<file path="config.mk">
export PLATFORM = ihp-sg13g2
export DESIGN_NAME = mips_bus_unit
export DESIGN_NICKNAME = d
export VERILOG_FILES = /design/src/rtl/codes_pkg.sv /design/src/rtl/bus_lane_steer.sv /design/src/rtl/mips_bus_unit.sv
export SDC_FILE = /design/constraint.sdc
export NUM_CORES = 1
export LEC_CHECK = 0
export ABC_AREA = 1
export ABC_CLOCK_PERIOD_IN_PS = 1500
export BUFFER_PORTS_ARGS = -buffer_cell sg13g2_buf_2
export CAP_MARGIN = 20
export CORE_UTILIZATION = 52
export CTS_CLUSTER_DIAMETER = 50
export DETAILED_ROUTE_END_ITERATION = 12
export PLACE_DENSITY = 0.91
export SLEW_MARGIN = 25
export SYNTH_ARGS = -nofsm -noshare
export SYNTH_HDL_FRONTEND = slang
export SYNTH_HIERARCHICAL = 1
export SYNTH_SLANG_ARGS = --single-unit
</file>
<file path="constraint.sdc">
create_clock -name clk -period 1.5 [get_ports clk]
set_input_delay 0 -clock clk [delete_from_list [all_inputs] [get_ports clk]]
set_output_delay 0 -clock clk [all_outputs]
set_load 0.005 [all_outputs]
</file>
<file path="src/rtl/codes_pkg.sv">
`default_nettype none
// ============================================================================
//  Module      : codes (package)
//  Description : Shared types for the MIPS bus interface unit: transfer
//                size, bus FSM state, request source, and a big-endian
//                byte-swap helper.
//  Revision    : 1.0  initial release
// ============================================================================
package codes;

  // Transfer size as presented by the core
  typedef enum logic [1:0] {
    BYTE = 2'b00,
    HALF = 2'b01,
    WORD = 2'b10
  } bus_size_t;

  // Bus unit FSM states
  typedef enum logic [1:0] {
    IDLE   = 2'b00,
    ACCESS = 2'b01,
    RESP   = 2'b10
  } bus_state_t;

  // Which requester owns the current transfer
  typedef enum logic {
    SRC_FETCH = 1'b0,
    SRC_DATA  = 1'b1
  } bus_src_t;

  // Swap between bus lane order (lane k at bits 8k+7:8k) and a
  // big-endian word {lane0,lane1,lane2,lane3}
  function automatic logic [31:0] bswap32(input logic [31:0] w);
    return {w[7:0], w[15:8], w[23:16], w[31:24]};
  endfunction

endpackage
`default_nettype wire

</file>
<file path="src/rtl/bus_lane_steer.sv">
`default_nettype none
// ============================================================================
//  Module      : bus_lane_steer
//  Description : Combinational byte-lane steering for big-endian sub-word
//                accesses: byte-enable generation, store-data replication
//                and load-data extraction with sign/zero extension.
//  Revision    : 1.0  initial release
// ============================================================================
module bus_lane_steer
  import codes::*;
(
  input  bus_size_t   i_size,
  input  logic        i_signed,
  input  logic [1:0]  i_offset,
  input  logic [31:0] i_wdata,
  input  logic [31:0] i_rdata,
  output logic [3:0]  o_byteenable,
  output logic [31:0] o_writedata,
  output logic [31:0] o_rdata
);

  logic [7:0]  w_lane [4];
  logic [7:0]  w_byte;
  logic [15:0] w_half;

  // Split the read bus into its four byte lanes
  generate
    for (genvar k = 0; k < 4; k++) begin : g_lane
      assign w_lane[k] = i_rdata[8*k +: 8];
    end
  endgenerate

  // Size/offset decode for enables, store lanes and extended load value
  always_comb begin
    o_byteenable = 4'b1111;
    o_writedata  = bswap32(i_wdata);
    o_rdata      = bswap32(i_rdata);
    w_byte       = w_lane[i_offset];
    w_half       = i_offset[1] ? {w_lane[2], w_lane[3]} : {w_lane[0], w_lane[1]};
    case (i_size)
      BYTE: begin
        o_byteenable = 4'b0001 << i_offset;
        o_writedata  = {4{i_wdata[7:0]}};
        o_rdata      = {{24{i_signed & w_byte[7]}}, w_byte};
      end
      HALF: begin
        o_byteenable = i_offset[1] ? 4'b1100 : 4'b0011;
        // even lane gets the high byte, odd lane the low byte
        o_writedata  = {2{i_wdata[7:0], i_wdata[15:8]}};
        o_rdata      = {{16{i_signed & w_half[15]}}, w_half};
      end
      default: begin
        o_byteenable = 4'b1111;
        o_writedata  = bswap32(i_wdata);
        o_rdata      = bswap32(i_rdata);
      end
    endcase
  end

endmodule
`default_nettype wire

</file>
<file path="src/rtl/mips_bus_unit.sv">
`default_nettype none
// ============================================================================
//  Module      : mips_bus_unit
//  Description : Avalon-MM master bridging the multicycle MIPS core's fetch
//                and data ports onto one bus. Data has priority over fetch.
//                Honours waitrequest, steers big-endian sub-word accesses,
//                and aborts transfers stuck longer than TIMEOUT_CYCLES.
//  Options     : MIPS_BUS_ALIGN_CHECK_EN - reject misaligned requests with
//                bus_error_o and no bus cycle.
//  Revision    : 1.0  initial release
// ============================================================================
module mips_bus_unit
  import codes::*;
#(
  parameter int ADDR_W         = 32,
  parameter int TIMEOUT_CYCLES = 255
) (
  input  logic              clk,
  input  logic              reset_i,
  input  logic              fetch_req_i,
  input  logic [ADDR_W-1:0] fetch_addr_i,
  output logic              fetch_ready_o,
  output logic [31:0]       fetch_data_o,
  input  logic              mem_req_i,
  input  logic              mem_we_i,
  input  logic [1:0]        mem_size_i,
  input  logic              mem_signed_i,
  input  logic [ADDR_W-1:0] mem_addr_i,
  input  logic [31:0]       mem_wdata_i,
  output logic              mem_ready_o,
  output logic [31:0]       mem_rdata_o,
  output logic              bus_error_o,
  output logic              busy_o,
  output logic [ADDR_W-1:0] address_o,
  output logic              read_o,
  output logic              write_o,
  input  logic              waitrequest_i,
  output logic [31:0]       writedata_o,
  output logic [3:0]        byteenable_o,
  input  logic [31:0]       readdata_i
);

  // The counter holds completed wait cycles; abort fires on the last one
  localparam int c_CNT_W = (TIMEOUT_CYCLES < 2) ? 1 : $clog2(TIMEOUT_CYCLES);
  localparam logic [c_CNT_W-1:0] c_TO_LAST =
      c_CNT_W'((TIMEOUT_CYCLES > 0) ? TIMEOUT_CYCLES - 1 : 0);

  bus_state_t          r_state, w_next;
  bus_src_t            r_src;
  logic [ADDR_W-1:0]   r_addr;
  bus_size_t           r_size;
  logic                r_signed;
  logic                r_we;
  logic [31:0]         r_wdata;
  logic [31:0]         r_rdata;
  logic                r_err;
  logic [c_CNT_W-1:0]  r_wait_cnt;

  logic                w_any_req;
  logic [ADDR_W-1:0]   w_req_addr;
  bus_size_t           w_req_size;
  logic                w_misaligned;
  logic                w_timeout;
  logic [3:0]          w_be;
  logic [31:0]         w_wd;
  logic [31:0]         w_load_data;

  assign w_any_req  = mem_req_i | fetch_req_i;
  assign w_req_addr = mem_req_i ? mem_addr_i : fetch_addr_i;
  assign w_req_size = mem_req_i ? bus_size_t'(mem_size_i) : WORD;
  assign w_timeout  = (TIMEOUT_CYCLES != 0) && waitrequest_i && (r_wait_cnt == c_TO_LAST);

`ifdef MIPS_BUS_ALIGN_CHECK_EN
  // Flag requests whose low address bits do not fit the access size
  always_comb begin
    w_misaligned = 1'b0;
    case (w_req_size)
      BYTE:    w_misaligned = 1'b0;
      HALF:    w_misaligned = w_req_addr[0];
      default: w_misaligned = |w_req_addr[1:0];
    endcase
  end
`else
  assign w_misaligned = 1'b0;
`endif

  bus_lane_steer u_steer (
    .i_size       (r_size),
    .i_signed     (r_signed),
    .i_offset     (r_addr[1:0]),
    .i_wdata      (r_wdata),
    .i_rdata      (readdata_i),
    .o_byteenable (w_be),
    .o_writedata  (w_wd),
    .o_rdata      (w_load_data)
  );

  // State register
  always_ff @(posedge clk) begin
    if (!reset_i) r_state <= IDLE;
    else          r_state <= w_next;
  end

  // Next-state decode and bus/core outputs, all derived from registered state
  always_comb begin
    w_next        = r_state;
    busy_o        = 1'b0;
    read_o        = 1'b0;
    write_o       = 1'b0;
    address_o     = '0;
    byteenable_o  = 4'b0000;
    writedata_o   = 32'h0;
    fetch_ready_o = 1'b0;
    fetch_data_o  = 32'h0;
    mem_ready_o   = 1'b0;
    mem_rdata_o   = 32'h0;
    bus_error_o   = 1'b0;
    case (r_state)
      IDLE: begin
        if (w_any_req) w_next = w_misaligned ? RESP : ACCESS;
      end
      ACCESS: begin
        busy_o       = 1'b1;
        read_o       = ~r_we;
        write_o      = r_we;
        address_o    = {r_addr[ADDR_W-1:2], 2'b00};
        byteenable_o = w_be;
        writedata_o  = r_we ? w_wd : 32'h0;
        if (!waitrequest_i || w_timeout) w_next = RESP;
      end
      RESP: begin
        busy_o        = 1'b1;
        fetch_ready_o = (r_src == SRC_FETCH);
        mem_ready_o   = (r_src == SRC_DATA);
        fetch_data_o  = (r_src == SRC_FETCH) ? r_rdata : 32'h0;
        mem_rdata_o   = (r_src == SRC_DATA)  ? r_rdata : 32'h0;
        bus_error_o   = r_err;
        w_next        = IDLE;
      end
      default: w_next = IDLE;
    endcase
  end

  // Request capture in IDLE, wait counting and load capture in ACCESS
  always_ff @(posedge clk) begin
    if (!reset_i) begin
      r_src      <= SRC_FETCH;
      r_addr     <= '0;
      r_size     <= BYTE;
      r_signed   <= 1'b0;
      r_we       <= 1'b0;
      r_wdata    <= 32'h0;
      r_rdata    <= 32'h0;
      r_err      <= 1'b0;
      r_wait_cnt <= '0;
    end else begin
      case (r_state)
        IDLE: begin
          if (w_any_req) begin
            r_src      <= mem_req_i ? SRC_DATA : SRC_FETCH;
            r_addr     <= w_req_addr;
            r_size     <= w_req_size;
            r_signed   <= mem_req_i & mem_signed_i;
            r_we       <= mem_req_i & mem_we_i;
            r_wdata    <= mem_req_i ? mem_wdata_i : 32'h0;
            r_rdata    <= 32'h0;
            r_err      <= w_misaligned;
            r_wait_cnt <= '0;
          end
        end
        ACCESS: begin
          if (waitrequest_i) begin
            r_wait_cnt <= r_wait_cnt + 1'b1;
            if (w_timeout) begin
              r_err   <= 1'b1;
              r_rdata <= 32'h0;
            end
          end else if (!r_we) begin
            r_rdata <= w_load_data;
          end
        end
        default: ;
      endcase
    end
  end

endmodule
`default_nettype wire

</file>
Word-level counts from Yosys, hierarchy flattened
Cells that the tools add are included.

word-level totals
  flip-flop bits (word level) = 112
  input port bits = 137
  output and inout port bits = 138
  word-level logic and storage cells = 84

cells by class
  $add $sub $neg = 1
  order comparisons = 1
  eq/ne operators = 10
  shifts and indexed selects = 1
  multiplexer cells = 41
  bitwise logic cells = 8
  reduce and logical (&&, ||, !) cells = 12

operators with widths
  operator                                             number
  2-to-1 mux 32 bit                                    13
  one-hot mux 32 bit (2 select lines)                  2
  one-hot mux 24 bit (2 select lines)                  1
  2-to-1 mux 8 bit                                     4
  binary-select mux 8 bit (select 2 bit)               1
  2-to-1 mux 16 bit                                    1
  one-hot mux 8 bit (2 select lines)                   1
  2-to-1 mux 1 bit                                     10
  adder 8 x 1 -> 8 bit, second input constant          1
  equality test 8 bit, second input constant           1
  2-to-1 mux 4 bit                                     2
  != test 2 bit, second input constant                 4
  one-hot mux 4 bit (2 select lines)                   1
  AND reduction 4 bit                                  2
  2-to-1 mux 2 bit                                     3
  != test 3 bit, second input constant                 2
  AND 1 bit                                            4
  equality test 2 x 1 -> 1 bit, second input constant  2
  logical NOT 2 bit                                    2
  one-hot mux 2 bit (2 select lines)                   1
  AND reduction 2 bit                                  2
  left shift 1 x 2 -> 4 bit, first input constant      1
  >= comparator 3 bit, second input constant           1
  inverter 2 -> 3 bit                                  1
  10 further kinds                                     11

Logic depth before layout (Yosys ltp)
Gate-level depths: netlist of the first run.

  depth after elaboration = 9
  mapped depth = 13
  mapped depth without buffers = 12

Hierarchy
Netlist of the first run, hierarchy kept.

modules (own cells, without submodules)
  module          times used  cells each  area each (um^2)  seq. area each (um^2)
  mips_bus_unit   1           782         10961.3           5486.7
  bus_lane_steer  1           208         1743.3            0.0

Least setup slack after synthesis of the first run
OpenSTA, ideal clock, no wires.

  path type = register to register
  start = register r_size[1]
  end = register r_rdata[18]
  setup time = 121 ps
  arrival time = 1058 ps
  required time = 1379 ps
  slack = 321 ps
  stages on the path, launching flop included = 14
  buffers on the path = 2
  period minus slack after synthesis = 1179 ps
  cell sequence = dfrbpq_1 > buf_8 > nor2_2 > nand2_2 > inv_4 > nand2_2 > nand2_2 > nand2_2 > buf_4 > nand3_1 > nand2_1 > nand3_1 > nand2_1 > nor2_1

between the ends
  longest elaborated chain between the ends = 5
  elaborated cells between the ends (all ways) = 6
  those cells by class = eq/ne: 1; mux: 4; reduce/logical: 1

RTL lines
  element                                                                   RTL line              source
  from (decl)                                                               mips_bus_unit.sv:51   bus_size_t r_size;
  from (signal assigned)                                                    mips_bus_unit.sv:162  r_size <= w_req_size;
  equality test 2 x 1 -> 1 bit / logical NOT 2 bit (equally long branches)  bus_lane_steer.sv:40  case (i_size)
  one-hot mux 32 bit (2 select lines) *                                     bus_lane_steer.sv:40
  named net w_load_data[18]                                                 mips_bus_unit.sv:66   logic [31:0] w_load_data;
  2-to-1 mux 32 bit *                                                       mips_bus_unit.sv:178  end else if (!r_we) begin
  2-to-1 mux 32 bit *                                                       mips_bus_unit.sv:172  if (waitrequest_i) begin
  one-hot mux 32 bit (2 select lines) *                                     mips_bus_unit.sv:157  case (r_state)
  to (signal assigned)                                                      mips_bus_unit.sv:179  r_rdata <= w_load_data;
  to (decl)                                                                 mips_bus_unit.sv:55   logic [31:0] r_rdata;

The timed path passes the listed nets; every way through them passes the cells marked *. The select of a mux whose other input is x is not followed.
A chain may end at the register's enable or synchronous reset.

Worst setup path in the final report of the first run
  start = register r_state[0]
  end = output writedata_o[30]

between the ends
  longest elaborated chain between the ends = 2

RTL lines
  element                       RTL line              source
  from (decl)                   mips_bus_unit.sv:48   bus_state_t r_state, w_next;
  from (signal assigned)        mips_bus_unit.sv:101  else r_state <= w_next;
  equality test 2 x 1 -> 1 bit  mips_bus_unit.sv:118  case (r_state)
  2-to-1 mux 32 bit             mips_bus_unit.sv:118
  to (decl)                     mips_bus_unit.sv:38   output logic [31:0] writedata_o,

No other way between the ends.

==> results of run 1 <==
timing repair:
| item | CTS | global route |
|---|---|---|
| endpoints found under the setup margin | 6 | 98 |
| gates resized for setup | 1 | 18 |
| hold buffers | 98 | 0 |
| endpoints found under the hold margin | 68 | 0 |
| setup buffers | 0 | 5 |
cell type report:
class	count	area [um^2]
multi-input cells	724	6147
flip-flops and latches	112	5489
fillers	898	5011
repair buffers	485	4955
tie cells	114	827.4
clock buffers	17	749.3
inverters	72	408.2
cell usage in the layout (no fill, tap or decap):
master / n
a21oi_1: 73
a21oi_2: 1
a22oi_1: 43
and2_1: 1
buf_1: 98
buf_16: 16
buf_2: 285
buf_4: 4
buf_8: 1
dfrbpq_1: 111
dfrbpq_2: 1
dlygate4sd3_1: 98
inv_1: 67
inv_2: 3
inv_4: 2
mux2_1: 8
nand2_1: 182
nand2_2: 8
nand2b_1: 5
nand3_1: 67
nand3b_1: 1
nor2_1: 156
nor2_2: 6
nor2b_1: 114
nor2b_2: 2
nor3_1: 4
o21ai_1: 53
tiehi: 112
tielo: 2
tightest hold or removal path, delay by kind of cell:
kind                   cells  cell delay [ps]
and+or+nand+nor            3              140
buffers and inverters      1               80
AOI/OAI and AO/OA          1               60
routing by layer:
layer / routed length [um] / up-vias / share of wire, %
Metal5: 191 / - / 0.46
Metal1: - / 4203 / -
Metal3: 16200 / 593 / 39
Metal4: 4613 / 24 / 11
Metal2: 20510 / 3976 / 49
registers in the layout (all words and copies together) (netlist names):
signal,flops
r_addr,32
r_err,1
r_rdata,32
r_signed,1
r_size,2
r_src,1
r_state,2
r_wait_cnt,8
r_wdata,32
r_we,1
logic make-up after synthesis:
| group | Yosys count |
|---|---|
| buffers and inverters | 152 |
| AO/OA/AOI/OAI | 170 |
| other | 2 |
| flip-flops | 112 |
| AND/OR/NAND/NOR | 546 |
| multiplexers | 8 |
stage by stage:
stage	cells	setup TNS [ps]	hold WS (ps)	util (%)
after floorplan	1102	0	99.47	-
after global placement	1404	0	169.6	68.39
after detailed placement	1404	0	171.0	68.39
after CTS	1519	0	7.780	78.36
after global routing	1524	-3.782	23.22	78.75
final	1524	0	25.28	78.75
final timing paths:
| check | start | to | slack (ps) | cells after the start |
|---|---|---|---|---|
| setup / recovery | r_state[0] | writedata_o[30] | 90 | 8 |
| hold / removal | waitrequest_i | r_err | 30 | 5 |
| setup reg to reg | r_state[1] | r_addr[13] | 140 | 7 |
| hold reg to reg | r_err | r_err | 290 | 2 |
where the power goes:
part	switching [mW]	internal, mW
Clock	0.871	1.60
Combinational	0.857	0.722
Sequential	0.117	4.38
==> out/metrics.csv, run 1 <==
stage,metric,value,unit
run_status,status,"finished, violations left",
run_status,violations,fanout limit,
sta,max_freq,710.0,MHz
critical_path,slowest_delay,190,ps
detailed_routing,routed_via_density,5.772,
synthesis,yosysMostFrequentCell,nand2_1,
place,port_buffers,272,
synthesis,synthDistinctLibCells,25,
global_route,grt-ovfl-total,0,
detailed_routing,ant_nets,0,
floorplanning,start_util,53.87,%
synthesis,postSynthCellCount,990,
place,post-dp-hpwl,27050,um
floorplanning,die_w,191.3,um
sta,period_needed,1409,ps
synthesis,synth_compound_area_share,12.78,%
clock_tree,cts_sinks,112,
synthesis,synth_comb_area_leader,simple AND/OR/NAND/NOR gates,
floorplanning,die_area,0.03660,mm^2
critical_path,cp_num_buf_inv,5,
global_route,use_metal3,20.05,%
place,dpl-instance-area,0.01613,mm^2
sta,fin_skew,1.974,ps
place,place_ws,56.89,ps
synthesis,yosysTopAreaCell,dfrbpq_1,
final_layout,syn2layout_area_growth,46.19,%
global_route,grt_pass1_wl,61880,um
synthesis,synth-xor-area-share,0,%
detailed_routing,drt_iter0_drc,718,
detailed_routing,drc,0,
synthesis,synthMuxAreaShare,1.143,%
critical_path,worstPathRequired,1500,ps
synthesis,synth_seq_cells,112,
floorplanning,core,0.02359,mm^2
flow_run,maxCapViolations,0,
synthesis,synthTopCellsByArea,"dfrbpq_1 (43%), nand2_1 (10%), nor2_1 (9.0%)",
global_route,grt_pass1_vias,8456,
sta,slew_headroom,86.88,%
final_layout,final_area,0.01858,mm^2
critical_path,critPathTopFamily,buffers and inverters,
global_route,antenna_found_initial,0,
critical_path,end_kind,primary output,
synthesis,synth-main-ff-cell,dfrbpq_1,
detailed_routing,wl,41520,um
clock_tree,cts_tree,done,
detailed_routing,drt-pass1-iter-count,5,
final_layout,drive_above_1_share,21.59,%
power,irDropWorstVdd,7.369,mV
power,powerDensity,459.9,mW/mm^2
power,p_total,8.543,mW
synthesis,synth_common_cells,"nand2_1 (183), nor2_1 (158), nor2b_1 (116)",
synthesis,syn_area,0.01271,mm^2
synthesis,synth_warnings,4,
detailed_routing,wl_per_cell,27.24,um
critical_path,crit_arrival,1410,ps
floorplanning,rows,40,
detailed_routing,num_vias,8796,
sta,setup_viol,0,
floorplanning,io_pins,275,
clock_tree,clk_pin_slew,30,ps
synthesis,syn_avg_cell_area,12.83,um^2
critical_path,startpoint_type,flop,
clock_tree,clockBufferDepth,2,
critical_path,path_cells,"inv_2, nor2_2, nand2_2, buf_1, buf_1, buf_2, nor2b_1, buf_2",
sta,final-hold-violation-count,0,
clock_tree,cts_made_buffers,17,
clock_tree,clockRootBuffer,buf_8,
clock_tree,ctsHtreeMaxLevel,4,
min_path,hp-class,in2reg,
sta,drv_slew,0,
global_route,grt_usage,14.84,%
synthesis,seq_area_frac_synth,43.19,%
critical_path,crit_type,reg2out,
sta,rsz0062_at_grt,yes,
sta,worst_pin_slew,328.9,ps
place,place.gp.congestion,0.5996,
critical_path,cp_slowest_cell,dfrbpq_1,
global_route,grt_max_degree,17,
sta,drv_fanout,1,
synthesis,synth-simple-area-share,34.30,%
sta,fin_ws,91.50,ps
floorplanning,tapCellCount,0,
final_layout,antenna_cells,0,
clock_tree,insertion_delay,290,ps
global_route,metal2_usage,39.04,%
final_layout,fin_nets,1663,
synthesis,synth.top_cell.area_share,43.19,%
critical_path,crit_fanout,8,
sta,finalCritPeriodShare,93.90,%
floorplanning,die_h,191.3,um
global_route,grt-busiest-layer,Metal2,
power,p_leak,483.1,nW
global_route,grtUsagemetal4,2.649,%
Power figures use the tool's default switching activity.
==> run 2, diff against run 1 <==
--- a/config.mk
+++ b/config.mk
@@ -9,6 +9,7 @@
 export ABC_CLOCK_PERIOD_IN_PS = 1500
 export BUFFER_PORTS_ARGS = -buffer_cell sg13g2_buf_2
 export CAP_MARGIN = 20
+export CORE_ASPECT_RATIO = 0.75
 export CORE_UTILIZATION = 52
 export CTS_CLUSTER_DIAMETER = 50
 export DETAILED_ROUTE_END_ITERATION = 12
==> out/metrics.csv, run 2 (synthesis results as in run 1) <==
stage,metric,value,unit
run_status,status,"finished, violations left",
run_status,violations,"fanout limit, setup timing",
final_layout,drive_above_1_share,22.00,%
sta,drv_fanout,1,
place,port_buffers,272,
power,internal-power,6.724,mW
clock_tree,ctsHtreeMaxLevel,4,
floorplanning,start_util,53.36,%
final_layout,final_area,0.01871,mm^2
flow_run,maxCapViolations,0,
final_layout,syn2layout_area_growth,47.28,%
sta,period_needed,1574,ps
global_route,grt_pass1_wl,67720,um
floorplanning,die_area,0.03672,mm^2
final_layout,fin_util,78.58,%
sta,fin_ws,-74.07,ps
critical_path,crit_fanout,7,
power,irDropWorstVdd,6.619,mV
place,dpl-instance-area,0.01616,mm^2
critical_path,startpoint_type,flop,
place,place_ws,85.75,ps
sta,setup_viol,2,
sta,holdWs,47.78,ps
floorplanning,core,0.02381,mm^2
final_layout,antenna_cells,0,
sta,fin_skew,26.92,ps
critical_path,worstPathRequired,1500,ps
detailed_routing,drc,0,
critical_path,crit_arrival,1570,ps
final_layout,reg.largest.list,"r_addr x32, r_rdata x32, r_wdata x32",
global_route,antenna_found_initial,0,
floorplanning,die_w,215.5,um
sta,max_freq,635.3,MHz
critical_path,path_cells,"inv_2, nor2_2, inv_2, buf_2, buf_2, buf_4, buf_4, nor2b_1, buf_2",
clock_tree,cts_made_buffers,17,
clock_tree,clockBufferDepth,2,
clock_tree,insertion_delay,320,ps
final_layout,final_common_cell,buf_2,
power,p_leak,500.4,nW
floorplanning,die_h,170.4,um
critical_path,end_kind,primary output,
sta,finalCritPeriodShare,104.9,%
final_layout,fin_nets,1671,
power,pwr-share-clk,29.1,%
global_route,grt_usage,16.54,%
critical_path,slowest_delay,210,ps
clock_tree,clockRootBuffer,buf_8,
sta,drv_slew,0,
min_path,hp-class,in2reg,
detailed_routing,drt-pass1-iter-count,5,
final_layout,final_cells,1532,
detailed_routing,routed_via_density,6.488,
detailed_routing,drt_iter0_drc,1255,
final_layout,layout_common_cells,"buf_2 (286), nand2_1 (182), nor2_1 (157)",
detailed_routing,wl,51420,um
detailed_routing,ant_nets,0,
place,place_inst,1406,
place,place.gp.congestion,0.6026,
sta,slew_headroom,84.59,%
clock_tree,cts_sinks,112,
sta,final-hold-violation-count,0,
critical_path,crit_type,reg2out,
power,p_sw_share,23.54,%
global_route,grt_max_degree,17,
power,comb_power_share,19.6,%
power,seqPwrFrac,51.3,%
clock_tree,cts_tree,done,
critical_path,crit_top_cell,buf_2,
global_route,grt-ovfl-total,0,
power,switchingPower,2.070,mW
floorplanning,rows,35,
critical_path,cp_slowest_cell,dfrbpq_1,
power,powerDensity,469.9,mW/mm^2
place,post-dp-hpwl,28410,um
clock_tree,clk_pin_slew,30,ps
global_route,grt_pass1_vias,9101,
detailed_routing,num_vias,9939,
floorplanning,io_pins,275,
sta,worst_pin_slew,386.4,ps
floorplanning,tapCellCount,0,
detailed_routing,wl_per_cell,33.56,um
## run 2: cell types whose count changed in the layout (fill, tap and decap cells not counted)
cell	change
inv_1	-4
inv_2	+4
dlygate4sd3_1	+3
buf_4	+2
buf_8	+2
buf_2	+1
nor2_1	+1
nor2_2	-1
## run 2: final timing paths
path                    from             to  slack, ps  cells after the start
max               r_state[0]  address_o[13]        -70                      9
min          fetch_addr_i[1]      r_addr[1]         50                      4
max reg2reg       r_state[1]     r_wdata[3]          0                      7
min reg2reg            r_err          r_err        310                      2
## run 2: per-stage QoR
stage,TNS (ps),power (mW)
after floorplan,0,5.344
after global placement,0,5.761
after detailed placement,0,5.810
after CTS,0,8.443
after global routing,-487.8,9.018
final,-76.17,8.794
## run 2: critical path, delay by kind of cell (launching register included)
family	cells	cell delay [ps]
buffers and inverters	7	750
AND/OR/NAND/NOR	2	300
flip-flops	1	210
## run 2: final cells by class
cell class	count	area, um^2
inverters	72	415.5
clock buffers	17	749.3
multi-input cells	724	6144
fillers	870	5100
tie cells	114	827.4
flip-flops and latches	112	5489
repair buffers	493	5089
## run 2: power by group through the flow
stage          registers, mW  clock network, mW  logic, mW
6_report                4.51               2.56       1.72
5_1_grt                 4.52               2.67       1.83
4_1_cts                 4.48               2.48       1.49
3_5_place_dp            4.52                  0       1.29
3_3_place_gp            4.51                  0       1.25
2_1_floorplan           4.48                  0      0.866
## run 2: timing repair
action | CTS | global route
hold buffers | 101 | 0
endpoints found under the hold margin | 69 | 0
gates resized for setup | 2 | 31
pin swaps | 0 | 2
setup buffers | 0 | 8
endpoints found under the setup margin | 7 | 94
## run 2: per-layer routing
layer   up-vias  wire, um  part of all wire [%]  track usage (%)
Metal1     4209         -                     -                -
Metal3     1066     20190                    39            23.25
Metal2     4627     21770                    42            40.80
Metal4       37      9178                    18            4.436
Metal5        -       277                  0.54                0
